<file path="src/rtl/gbsha_fir_pkg.sv">
// Shared types and width helpers for the gbsha streaming FIR filter.
// Imported by the top level and the scaling stage.
package gbsha_fir_pkg;

    typedef enum logic {
        ST_LOAD = 1'b0,
        ST_RUN  = 1'b1
    } fir_state_e;

    function automatic int fir_acc_width(input int bw_in, input int bw_coef, input int n_taps);
        return bw_in + bw_coef + $clog2(n_taps);
    endfunction

endpackage

</file>
<file path="src/rtl/gbsha_fir_round_sat.sv">
// Combinational output scaling: round-half-up arithmetic shift, then
// saturation to the signed output range with a clip flag.
module gbsha_fir_round_sat #(
    parameter int BW_ACC = 15,
    parameter int SHIFT  = 0,
    parameter int BW_OUT = 8
) (
    input  logic signed [BW_ACC-1:0] acc,
    output logic signed [BW_OUT-1:0] r,
    output logic                     sat
);

    // One guard bit for the rounding add, one more so the clip bounds always fit.
    localparam int CW     = ((BW_ACC + 1 > BW_OUT) ? BW_ACC + 1 : BW_OUT) + 1;
    localparam int HALF_I = (SHIFT > 0) ? (1 << ((SHIFT > 0) ? SHIFT - 1 : 0)) : 0;

    localparam logic signed [CW-1:0] HALF    = CW'(HALF_I);
    localparam logic signed [CW-1:0] SAT_MAX = {{(CW - BW_OUT + 1){1'b0}}, {(BW_OUT - 1){1'b1}}};
    localparam logic signed [CW-1:0] SAT_MIN = ~SAT_MAX;

    logic signed [CW-1:0] scaled;

    always_comb begin
        scaled = (CW'(acc) + HALF) >>> SHIFT;
        r      = scaled[BW_OUT-1:0];
        sat    = 1'b0;
        if (scaled > SAT_MAX) begin
            r   = SAT_MAX[BW_OUT-1:0];
            sat = 1'b1;
        end else if (scaled < SAT_MIN) begin
            r   = SAT_MIN[BW_OUT-1:0];
            sat = 1'b1;
        end
    end

endmodule

</file>
<file path="src/rtl/gbsha_fir_stream.sv">
// Streaming FIR with valid/ready handshakes, run-time coefficient reload and
// rounded, saturating output. Single-cycle MAC feeding a one-deep output register.
module gbsha_fir_stream
    import gbsha_fir_pkg::*;
#(
    parameter int N_TAPS  = 8,
    parameter int BW_IN   = 6,
    parameter int BW_COEF = 6,
    parameter int BW_OUT  = 8,
    parameter int SHIFT   = 0
) (
    input  logic                     clk,
    input  logic                     reset_n,
    input  logic                     coef_load,
    input  logic                     in_valid,
    output logic                     in_ready,
    input  logic signed [BW_IN-1:0]  in_data,
    output logic                     out_valid,
    input  logic                     out_ready,
    output logic signed [BW_OUT-1:0] out_data,
    output logic                     out_sat,
    output logic                     coef_loaded
);

    localparam int BW_ACC = fir_acc_width(BW_IN, BW_COEF, N_TAPS);
    localparam int CNT_W  = $clog2(N_TAPS + 1);
    localparam logic [CNT_W-1:0] CNT_LAST = CNT_W'(N_TAPS - 1);

    fir_state_e                state_q, state_d;
    logic [CNT_W-1:0]          cnt_q, cnt_d;
    logic signed [BW_COEF-1:0] coef_q [N_TAPS];
    logic signed [BW_COEF-1:0] coef_d [N_TAPS];
    // Only the N_TAPS-1 older samples are stored; tap 0 is the incoming word.
    logic signed [BW_IN-1:0]   hist_q [N_TAPS-1];
    logic signed [BW_IN-1:0]   hist_d [N_TAPS-1];
    logic                      out_valid_q, out_valid_d;
    logic signed [BW_OUT-1:0]  out_data_q, out_data_d;
    logic                      out_sat_q, out_sat_d;

    logic signed [BW_ACC-1:0]  acc;
    logic signed [BW_OUT-1:0]  r;
    logic                      r_sat;
    logic                      accept;

    always_comb begin
        acc = BW_ACC'(coef_q[0]) * BW_ACC'(in_data);
        for (int unsigned i = 1; i < N_TAPS; i++) begin
            acc = acc + BW_ACC'(coef_q[i]) * BW_ACC'(hist_q[i-1]);
        end
    end

    gbsha_fir_round_sat #(
        .BW_ACC (BW_ACC),
        .SHIFT  (SHIFT),
        .BW_OUT (BW_OUT)
    ) u_round_sat (
        .acc (acc),
        .r   (r),
        .sat (r_sat)
    );

    // reset_n gates in_ready directly so the source sees not-ready during reset.
    always_comb begin
        in_ready = reset_n && !coef_load
                   && ((state_q == ST_LOAD) || !out_valid_q || out_ready);
        accept   = in_valid && in_ready;
    end

    always_comb begin
        state_d     = state_q;
        cnt_d       = cnt_q;
        coef_d      = coef_q;
        hist_d      = hist_q;
        out_valid_d = out_valid_q;
        out_data_d  = out_data_q;
        out_sat_d   = out_sat_q;

        if (coef_load) begin
            state_d     = ST_LOAD;
            cnt_d       = '0;
            out_valid_d = 1'b0;
            for (int unsigned i = 0; i < N_TAPS - 1; i++) begin
                hist_d[i] = '0;
            end
        end else if (state_q == ST_LOAD) begin
            if (accept) begin
                coef_d[0] = BW_COEF'(in_data);
                for (int unsigned i = 1; i < N_TAPS; i++) begin
                    coef_d[i] = coef_q[i-1];
                end
                cnt_d = cnt_q + 1'b1;
                if (cnt_q == CNT_LAST) begin
                    state_d = ST_RUN;
                end
            end
        end else begin
            if (accept) begin
                hist_d[0] = in_data;
                for (int unsigned i = 1; i < N_TAPS - 1; i++) begin
                    hist_d[i] = hist_q[i-1];
                end
                out_valid_d = 1'b1;
                out_data_d  = r;
                out_sat_d   = r_sat;
            end else if (out_ready) begin
                out_valid_d = 1'b0;
            end
        end
    end

    always_ff @(posedge clk or negedge reset_n) begin
        if (!reset_n) begin
            state_q     <= ST_LOAD;
            cnt_q       <= '0;
            out_valid_q <= 1'b0;
            out_data_q  <= '0;
            out_sat_q   <= 1'b0;
            for (int unsigned i = 0; i < N_TAPS; i++) begin
                coef_q[i] <= '0;
            end
            for (int unsigned i = 0; i < N_TAPS - 1; i++) begin
                hist_q[i] <= '0;
            end
        end else begin
            state_q     <= state_d;
            cnt_q       <= cnt_d;
            out_valid_q <= out_valid_d;
            out_data_q  <= out_data_d;
            out_sat_q   <= out_sat_d;
            coef_q      <= coef_d;
            hist_q      <= hist_d;
        end
    end

    assign out_valid   = out_valid_q;
    assign out_data    = out_data_q;
    assign out_sat     = out_sat_q;
    assign coef_loaded = (state_q == ST_RUN);

endmodule
</file>
<file path="config.mk">
export PLATFORM = ihp-sg13g2
export DESIGN_NAME = gbsha_fir_stream
export DESIGN_NICKNAME = d
export VERILOG_FILES = /design/src/rtl/gbsha_fir_pkg.sv /design/src/rtl/gbsha_fir_round_sat.sv /design/src/rtl/gbsha_fir_stream.sv
export SDC_FILE = /design/constraint.sdc
export NUM_CORES = 1
export LEC_CHECK = 0
export BUFFER_PORTS_ARGS = -buffer_cell sg13g2_buf_2
export CAP_MARGIN = 20
export CORE_MARGIN = 20
export CORE_UTILIZATION = 60
export DETAILED_ROUTE_END_ITERATION = 10
export MAX_ROUTING_LAYER = Metal4
export PLACE_DENSITY_LB_ADDON = 0.3
export SLEW_MARGIN = 20
export SYNTH_ARGS = -nofsm -noshare
export SYNTH_HDL_FRONTEND = slang
export SYNTH_SLANG_ARGS = --single-unit
</file>
<file path="constraint.sdc">
create_clock -name clk -period 10.7 [get_ports clk]
set_input_delay 1.07 -clock clk [delete_from_list [all_inputs] [get_ports clk]]
set_output_delay 1.07 -clock clk [all_outputs]
set_load 0.05 [all_outputs]
</file>
==> results of run 1 <==
-- cell usage in the layout (no fill, tap or decap), types with 89 or more instances in the layout --
| cell | instances |
|---|---|
| dfrbpq_1 | 105 |
| nor2_1 | 249 |
| a22oi_1 | 102 |
| o21ai_1 | 424 |
| a21oi_1 | 228 |
| and2_1 | 89 |
| a21o_1 | 113 |
| xor2_1 | 210 |
| nand2b_1 | 122 |
| buf_1 | 245 |
| inv_1 | 106 |
| xnor2_1 | 450 |
| nand2_1 | 524 |
-- power by group through the flow --
stage                     registers [mW]  logic [mW]  clock network, mW
after floorplan                    0.659       0.904                  0
after global placement             0.684       0.993                  0
after detailed placement           0.685        1.03                  0
after CTS                          0.680        1.04              0.363
after global routing               0.688        1.15              0.378
final                              0.681        1.06              0.362
-- logic make-up after synthesis --
logic type / synth area share
AND/OR/NAND/NOR: 0.296
flip-flops: 0.124
multiplexers: 0.0189
buffers and inverters: 0.113
AO/OA/AOI/OAI: 0.217
XOR/XNOR: 0.231
-- per-stage QoR --
step | std cells | hold slack (ns) | utilization
finish | 3547 | 0.302 | 0.594
global route | 3547 | 0.311 | 0.594
CTS | 3547 | 0.300 | 0.594
detailed placement | 3523 | 0.290 | 0.582
global placement | 3523 | 0.286 | 0.582
floorplan | 3676 | 0.299 | -
-- registers in the layout (all words and copies together) (netlist names) --
signal / count
coef_q: 48
hist_q: 42
out_data: 8
cnt_q: 4
coef_loaded: 1
out_sat: 1
out_valid: 1
-- worst max-delay path: cells and delay by family --
kind                   cells  cell delay (ns)
AO/OA/AOI/OAI             13             1.95
AND/OR/NAND/NOR            7             1.28
XOR/XNOR                   5             0.83
buffers and inverters      4             0.53
-- area by class of cell --
class / instances / area (um^2)
clock buffer: 17 / 749
multi-input combinational: 3049 / 31600
clock inverter: 7 / 38.1
timing repair buffer: 267 / 1980
sequential: 105 / 5140
fill: 3851 / 27400
inverter: 102 / 561
-- final timing paths --
| check | start | endpoint | slack, ns | cells after the start |
|---|---|---|---|---|
| min in group asynchronous | reset_n | coef_q[0]$_DFFE_PN0P_ | 0.99 | 1 |
| worst max-delay path | in_data[1] | out_data[4]$_DFFE_PN0P_ | 5.24 | 29 |
| worst min register to register | out_data[0]$_DFFE_PN0P_ | out_data[0]$_DFFE_PN0P_ | 0.30 | 2 |
| worst max register to register | hist_q[40]$_DFFE_PN0P_ | out_data[4]$_DFFE_PN0P_ | 5.26 | 27 |
| max in group asynchronous | reset_n | hist_q[26]$_DFFE_PN0P_ | 8.65 | 5 |
| worst min-delay path | out_data[0]$_DFFE_PN0P_ | out_data[0]$_DFFE_PN0P_ | 0.30 | 2 |
-- per-layer routing --
layer / global-route usage / routed length, um / up-vias
Metal1: - / - / 11900
Metal2: 0.326 / 45400 / 11200
Metal3: 0.193 / 39800 / 1390
Metal4: 0.00897 / 8490 / 0
Metal5: - / 0 / -
==> results.json, run 1 <==
{
  "status": "finished with violations",
  "violations": "max-fanout violations",
  "die_w_um": 303,
  "synth_cell_types": 38,
  "setup_viol": 0,
  "worstMarginPinSlew_ns": 0.532,
  "crit_type": "primary input to flip-flop",
  "finalCritPeriodShare": 0.510,
  "seqPwrFrac": 0.324,
  "die_area_um2": 91700,
  "switching_power_mw": 0.852,
  "fin_area_um2": 40100,
  "first_iter_violations": 2047,
  "grt_pass1_vias": 22200,
  "p_comb_frac": 0.504,
  "std_cell_rows": 68,
  "fmax_mhz": 183,
  "syn-num-nets": 3687,
  "worstSetupEndpointType": "flip-flop",
  "gp_congestion": 0.648,
  "start_kind": "primary input",
  "synth_cells": 3676,
  "p_per_area_nw_per_um2": 52.5,
  "synth_warnings": 1,
  "wl_per_cell_um": 26.4,
  "vias": 24600,
  "cp_slowest_cell": "nand4_1",
  "cp_slowest_stage_delay_ns": 0.43,
  "drtAntennaViolNets": 0,
  "nets": 3553,
  "ys_seq_area_frac": 0.124,
  "yosys_most_used_dff": "dfrbpq_1",
  "crit_required_ns": 10.90,
  "postCtsSetupRepairBufs": 0,
  "io_buffers": 22,
  "swShare": 0.405,
  "slew_viol_final": 0,
  "clockPowerShare": 0.172,
  "synth_common_cells": "nand2_1, xnor2_1, o21ai_1",
  "drtPass1Iterations": 7,
  "syn_avg_cell_area_um2": 11.3,
  "finalWirelength_mm": 93.7,
  "initial_core_util": 0.614,
  "area_delta_synth_final_pct": -3.26,
  "clk_path_buf_depth": 2,
  "num_antenna_cells": 0,
  "finalSetupTns_ns": 0,
  "ys_seq_elements": 105,
  "final.setup.worst_slack_ns": 5.24,
  "route.detailed.drc": 0,
  "hold_viol": 0,
  "root_buffer": "buf_8",
  "crit_path_frequent_cell": "o21ai_1",
  "place_ws_ns": 5.08,
  "min_period_ns": 5.46,
  "antenna_found_initial": 0,
  "cts-buffers-inserted": 17,
  "dpl_cell_area_um2": 39300,
  "vdd_ir_drop_max_mv": 1.14,
  "cts_resized": 0,
  "cts_tree": "built",
  "yosys.area.top_type_share": 0.158,
  "path_clk_slew_ns": 0.03,
  "taps": 0,
  "yosys-top-cells-area": "xnor2_1, dfrbpq_1, o21ai_1",
  "via_per_inst": 6.93,
  "drive_gt1_frac": 0.0149,
  "grt_use_total": 0.178,
  "slew-limit-headroom": 0.788,
  "drv_fanout": 1,
  "clock_sinks": 105,
  "io_pins": 23,
  "synth_top_area_cell": "xnor2_1",
  "power_mw": 2.10,
  "ctsHtreeMaxLevel": 4,
  "power.leakage_nw": 1870,
  "clkLatencyLatePin_ns": 0.32,
  "hp-class": "flip-flop to flip-flop",
  "fin_skew_ns": 0.00781,
  "hpwlAfterDp_mm": 78.0,
  "synth_area_um2": 41400,
  "worstPathMaxFanout": 8,
  "rsz0062_at_grt": "no",
  "grt_pass1_wl_mm": 144,
  "cap_violations": 0,
  "synth.most_common_cell": "nand2_1",
  "grt_max_degree": 17,
  "core_area_um2": 67500,
  "overflow": 0,
  "p_int_mw": 1.25,
  "cts_hold_buf": 0,
  "crit_arrival_ns": 5.66,
  "die_y_um": 303
}
(Power assumes the default switching activity.)
==> run 2, diff against run 1 <==
Clock period 10.7 ns to 5.4 ns, I/O delays scaled along.
==> run 2 against run 1 <==
The flow still finishes with violations (max-fanout violations); critical path type is now flip-flop to flip-flop; largest cell class unchanged; worst setup slack worse by 4.9 ns; wire length is 2.0% higher; die area unchanged.
==> results.json, run 2 (synthesized netlist as in run 1, its figures left out) <==
{
  "status": "finished with violations",
  "violations": "max-fanout violations",
  "taps": 0,
  "wl_per_cell_um": 26.6,
  "first_iter_violations": 1944,
  "gp_congestion": 0.648,
  "overflow": 0,
  "min_delay_path_depth": 2,
  "mostFrequentLayoutCells": "nand2_1, xnor2_1, o21ai_1",
  "core_area_um2": 67500,
  "std_cell_rows": 68,
  "clock_sinks": 105,
  "cts_tree": "built",
  "drv_fanout": 1,
  "clk_path_buf_depth": 2,
  "fmax_mhz": 197,
  "vias": 24700,
  "crit-reg2reg-capture": "out_data[4]$_DFFE_PN0P_",
  "largest_register_ff_count": 48,
  "die_y_um": 303,
  "ctsHtreeMaxLevel": 4,
  "largest_register": "coef_q",
  "cts-buffers-inserted": 17,
  "finalWirelength_mm": 95.5,
  "die_w_um": 303,
  "fin_skew_ns": 0.00726,
  "grt_use_total": 0.181,
  "min_period_ns": 5.08,
  "regArea_um2": 5140,
  "n_fill_cell": 3902,
  "die_area_um2": 91700,
  "start_kind": "flip-flop",
  "route.detailed.drc": 0,
  "setup_viol": 0,
  "io_pins": 23,
  "placed_cells": 3527,
  "clkLatencyLatePin_ns": 0.31,
  "cp_slowest_cell": "dfrbpq_1",
  "crit_type": "flip-flop to flip-flop",
  "path_clk_slew_ns": 0.03,
  "path_buf_inv": 6,
  "antenna_found_initial": 0,
  "grt_pass1_vias": 22200,
  "multi_input_area_um2": 31600,
  "via_per_inst": 6.89,
  "rr_worst_depth": 32,
  "area_delta_synth_final_pct": -2.41,
  "grt_pass1_wl_mm": 147,
  "drive_gt1_frac": 0.0198,
  "worstPathMaxFanout": 8,
  "reg2reg_setup_slack_ns": 0.32,
  "slew-limit-headroom": 0.765,
  "worstSetupEndpointType": "flip-flop",
  "power.leakage_nw": 1840,
  "nets": 3593,
  "crit_arrival_ns": 5.27,
  "drtAntennaViolNets": 0,
  "fin_area_um2": 40400,
  "initial_core_util": 0.614,
  "cp_slowest_stage_delay_ns": 0.26,
  "p_per_area_nw_per_um2": 106,
  "hold_end": "out_data[1]$_DFFE_PN0P_",
  "path_depth": 32,
  "dpl_cell_area_um2": 39300,
  "stdcell_count": 3587,
  "crit_required_ns": 5.59,
  "num_antenna_cells": 0,
  "cap_violations": 0,
  "vdd_ir_drop_max_mv": 3.34,
  "cts_hold_buf": 0,
  "drtPass1Iterations": 5,
  "hold_viol": 0,
  "slew_viol_final": 0,
  "layout_commonest_cell": "nand2_1",
  "grt_max_degree": 17,
  "finalCritPeriodShare": 0.941,
  "io_buffers": 22,
  "crit_path_frequent_cell": "xnor2_1",
  "cp_top_family": "XOR/XNOR gates",
  "worstMarginPinSlew_ns": 0.588,
  "r2r-start": "hist_q[10]$_DFFE_PN0P_",
  "worstHoldStart": "out_data[1]$_DFFE_PN0P_",
  "hpwlAfterDp_mm": 78.9,
  "root_buffer": "buf_8",
  "hp-class": "flip-flop to flip-flop"
}
[run 2: cell types whose count changed in the layout (fill, tap and decap cells not counted), sizes merged]
cell,delta
buf,+40
[run 2: final cells by class]
cell class | count | share of cell area
Clock buffer | 17 | 0.0185
Multi-Input combinational cell | 3049 | 0.782
Inverter | 102 | 0.0139
Sequential cell | 105 | 0.127
Clock inverter | 7 | 0.000943
Timing Repair Buffer | 307 | 0.0575
[run 2: report_power, final]
group	internal, mW	total (mW)	switching (mW)
clock	0.448	0.730	0.281
combinational	0.826	2.19	1.36
sequential	1.23	1.35	0.121
total	2.50	4.27	1.76
[run 2: worst reg2reg max path, delay by kind of cell, from the launching register on]
family                    cells  stage delay, ns
DFF                           1            0.26
and+or+nand+nor               8            1.07
buffers and inverters         6            0.81
AOI/OAI and AO/OA             6            0.86
xor gates and xnor gates     12            1.96
[run 2: timing repair]
item / CTS / global route
setup buffers: 0 / 36
setup endpoints to repair: 0 / 8
gates resized for setup: 0 / 4
[run 2: metrics by stage]
step           setup WS [ns]  setup TNS (ns)  utilization  hold WS (ns)  power, mW
2_1_floorplan           1.27               0            -         0.299       3.10
3_3_place_gp           0.407               0        0.583         0.289       3.36
3_5_place_dp           0.151               0        0.583         0.311       3.45
4_1_cts                0.123               0        0.594         0.320       4.18
5_1_grt              -0.0615          -0.260        0.599         0.333       4.49
6_report               0.321               0        0.599         0.307       4.27
[run 2: worst max path at each step]
stage,from,to
2_1_floorplan,in_data[0],out_data[3]$_DFFE_PN0P_
3_3_place_gp,in_data[3],out_data[4]$_DFFE_PN0P_
3_5_place_dp,hist_q[10]$_DFFE_PN0P_,out_data[4]$_DFFE_PN0P_
4_1_cts,hist_q[36]$_DFFE_PN0P_,out_data[4]$_DFFE_PN0P_
5_1_grt,hist_q[10]$_DFFE_PN0P_,out_data[4]$_DFFE_PN0P_
6_report,hist_q[10]$_DFFE_PN0P_,out_data[4]$_DFFE_PN0P_
[run 2: metal layers]
layer / vias to the layer above / GRT usage / wire, um
Metal5: - / - / 0
Metal2: 11300 / 0.330 / 46500
Metal1: 12000 / - / -
Metal4: 0 / 0.0113 / 8390
Metal3: 1373 / 0.196 / 40600
==> run 3, diff against run 2 <==
Clock period 5.4 ns to 4.4 ns, I/O delays scaled along.
==> run 3 against run 2 <==
The run ends with max-fanout violations, negative setup slack unresolved; combinational power grew 37%; cell count grew 9.9%; cell area grew 8.5%; worst setup slack lost 0.38 ns; register-to-register slack lost 0.38 ns; sequential power grew 24%; critical path type unchanged; sequential share of layout area shrank 0.83 points.
==> results.json, run 3 (synthesized netlist as in run 1, its figures left out) <==
{
  "status": "finished with violations",
  "violations": "max-fanout violations, negative setup slack",
  "grt_max_degree": 17,
  "die_area_um2": 91700,
  "finalSetupTns_ns": -0.303,
  "cts_tree": "built",
  "core_area_um2": 67500,
  "slew-limit-headroom": 0.779,
  "finalWirelength_mm": 99.7,
  "route.detailed.drc": 0,
  "vdd_ir_drop_max_mv": 7.55,
  "die_w_um": 303,
  "grt_use_total": 0.185,
  "wl_metal4_mm": 11.1,
  "hp-class": "flip-flop to flip-flop",
  "root_buffer": "buf_8",
  "min_period_ns": 4.46,
  "cp_slowest_cell": "dfrbpq_1",
  "first_iter_violations": 2074,
  "n_fill_cell": 3688,
  "path_buf_inv": 2,
  "path_clk_slew_ns": 0.03,
  "clock_sinks": 105,
  "wl_metal3_mm": 40.7,
  "clk_path_buf_depth": 2,
  "start_kind": "flip-flop",
  "crit_required_ns": 4.59,
  "r2r-start": "coef_q[4]$_DFFE_PN0P_",
  "clockPowerShare": 0.156,
  "cp-startpoint": "coef_q[4]$_DFFE_PN0P_",
  "drtPass1Iterations": 8,
  "final_core_util": 0.650,
  "drtAntennaViolNets": 0,
  "antenna_found_initial": 0,
  "setup_viol": 7,
  "slew_viol_final": 0,
  "p_comb_frac": 0.542,
  "crit_type": "flip-flop to flip-flop",
  "p_per_area_nw_per_um2": 127,
  "clkLatencyLatePin_ns": 0.32,
  "ctsHtreeMaxLevel": 4,
  "vias": 26300,
  "cap_violations": 0,
  "io_pins": 23,
  "seqPwrFrac": 0.303,
  "finalCritPeriodShare": 1.01,
  "drv_fanout": 1,
  "grt_pass1_wl_mm": 151,
  "io_buffers": 22,
  "gp_congestion": 0.661,
  "die_y_um": 303,
  "std_cell_rows": 68,
  "cts-buffers-inserted": 17,
  "final.setup.worst_slack_ns": -0.0586,
  "worstSetupEndpointType": "flip-flop",
  "grt_pass1_vias": 23600,
  "fin_area_um2": 43900,
  "cp_slowest_stage_delay_ns": 0.27,
  "nets": 3949,
  "cp_top_family": "XOR/XNOR gates",
  "layout_commonest_cell": "nand2_1",
  "switching_power_mw": 2.24,
  "hpwlAfterDp_mm": 80.9,
  "fmax_mhz": 224,
  "area_delta_synth_final_pct": 5.90,
  "wl_per_cell_um": 25.3,
  "worstMarginPinSlew_ns": 0.555,
  "metal2_length_mm": 48.0,
  "via_per_inst": 6.67,
  "drive_gt1_frac": 0.0799,
  "fin_skew_ns": 0.0190,
  "taps": 0,
  "num_antenna_cells": 0,
  "dpl_cell_area_um2": 41100,
  "p_int_mw": 3.32,
  "mostFrequentLayoutCells": "nand2_1, buf_1, xnor2_1",
  "worstHoldStart": "out_data[2]$_DFFE_PN0P_",
  "largest_register_ff_count": 48,
  "worstPathMaxFanout": 8,
  "initial_core_util": 0.614,
  "largest_register": "coef_q",
  "power.leakage_nw": 1680,
  "overflow": 0,
  "swShare": 0.403,
  "crit_path_frequent_cell": "xnor2_1",
  "crit_arrival_ns": 4.65,
  "rsz0062_at_grt": "yes",
  "worst_hold_slack_ns": 0.296,
  "hold_viol": 0
}
## run 3: final cells by class
cell class,instances,area (um^2),area share
multi-input cells,3049,31900,0.728
repair buffers,663,5360,0.122
flip-flops and latches,105,5220,0.119
clock buffers,17,749,0.0171
inverters,102,568,0.0129
clock inverters,7,38.1,0.000869
## run 3: final timing paths
path	end	slack, ns	depth (start not counted)
setup reg to reg	out_data[0]$_DFFE_PN0P_	-0.06	29
max in group asynchronous	hist_q[26]$_DFFE_PN0P_	2.94	5
hold reg to reg	out_data[2]$_DFFE_PN0P_	0.30	2
min in group asynchronous	cnt_q[3]$_DFFE_PN0P_	0.38	1
setup / recovery	out_data[0]$_DFFE_PN0P_	-0.06	29
hold / removal	out_data[2]$_DFFE_PN0P_	0.30	2
## run 3: through the flow
stage | power (mW) | instances | setup slack, ns
3_3_place_gp | 4.26 | 3744 | -0.0184
6_report | 5.56 | 3943 | -0.0586
2_1_floorplan | 3.80 | 3676 | 0.367
4_1_cts | 5.33 | 3836 | -0.00200
3_5_place_dp | 4.38 | 3744 | -0.169
5_1_grt | 5.86 | 3943 | -0.358
## run 3: metal layers
layer,part of all wire,vias to the layer above,track usage
Metal5,0,-,-
Metal4,0.11,0,0.0191
Metal3,0.41,1631,0.199
Metal2,0.48,11900,0.334
Metal1,-,12700,-
## run 3: power by group through the flow
stage / Combinational (mW) / Sequential (mW) / Clock (mW)
2_1_floorplan: 2.20 / 1.60 / 0
3_3_place_gp: 2.60 / 1.66 / 0
3_5_place_dp: 2.72 / 1.67 / 0
4_1_cts: 2.80 / 1.66 / 0.868
5_1_grt: 3.25 / 1.70 / 0.909
6_report: 3.01 / 1.68 / 0.865
## run 3: what timing repair did
item | in CTS | in global routing
setup buffers | 69 | 107
pin swaps | 74 | 165
endpoints found under the setup margin | 9 | 9
gates resized for setup | 48 | 146
hold buffers | 0 | 0
endpoints found under the hold margin | 0 | 0
## run 3: worst register-to-register path: cells and delay by family (launching register included)
kind,cells,stage delay [ns]
AND/OR/NAND/NOR,5,0.64
XOR/XNOR,11,1.65
buffers and inverters,2,0.24
flip-flops,1,0.27
AO/OA/AOI/OAI,11,1.55
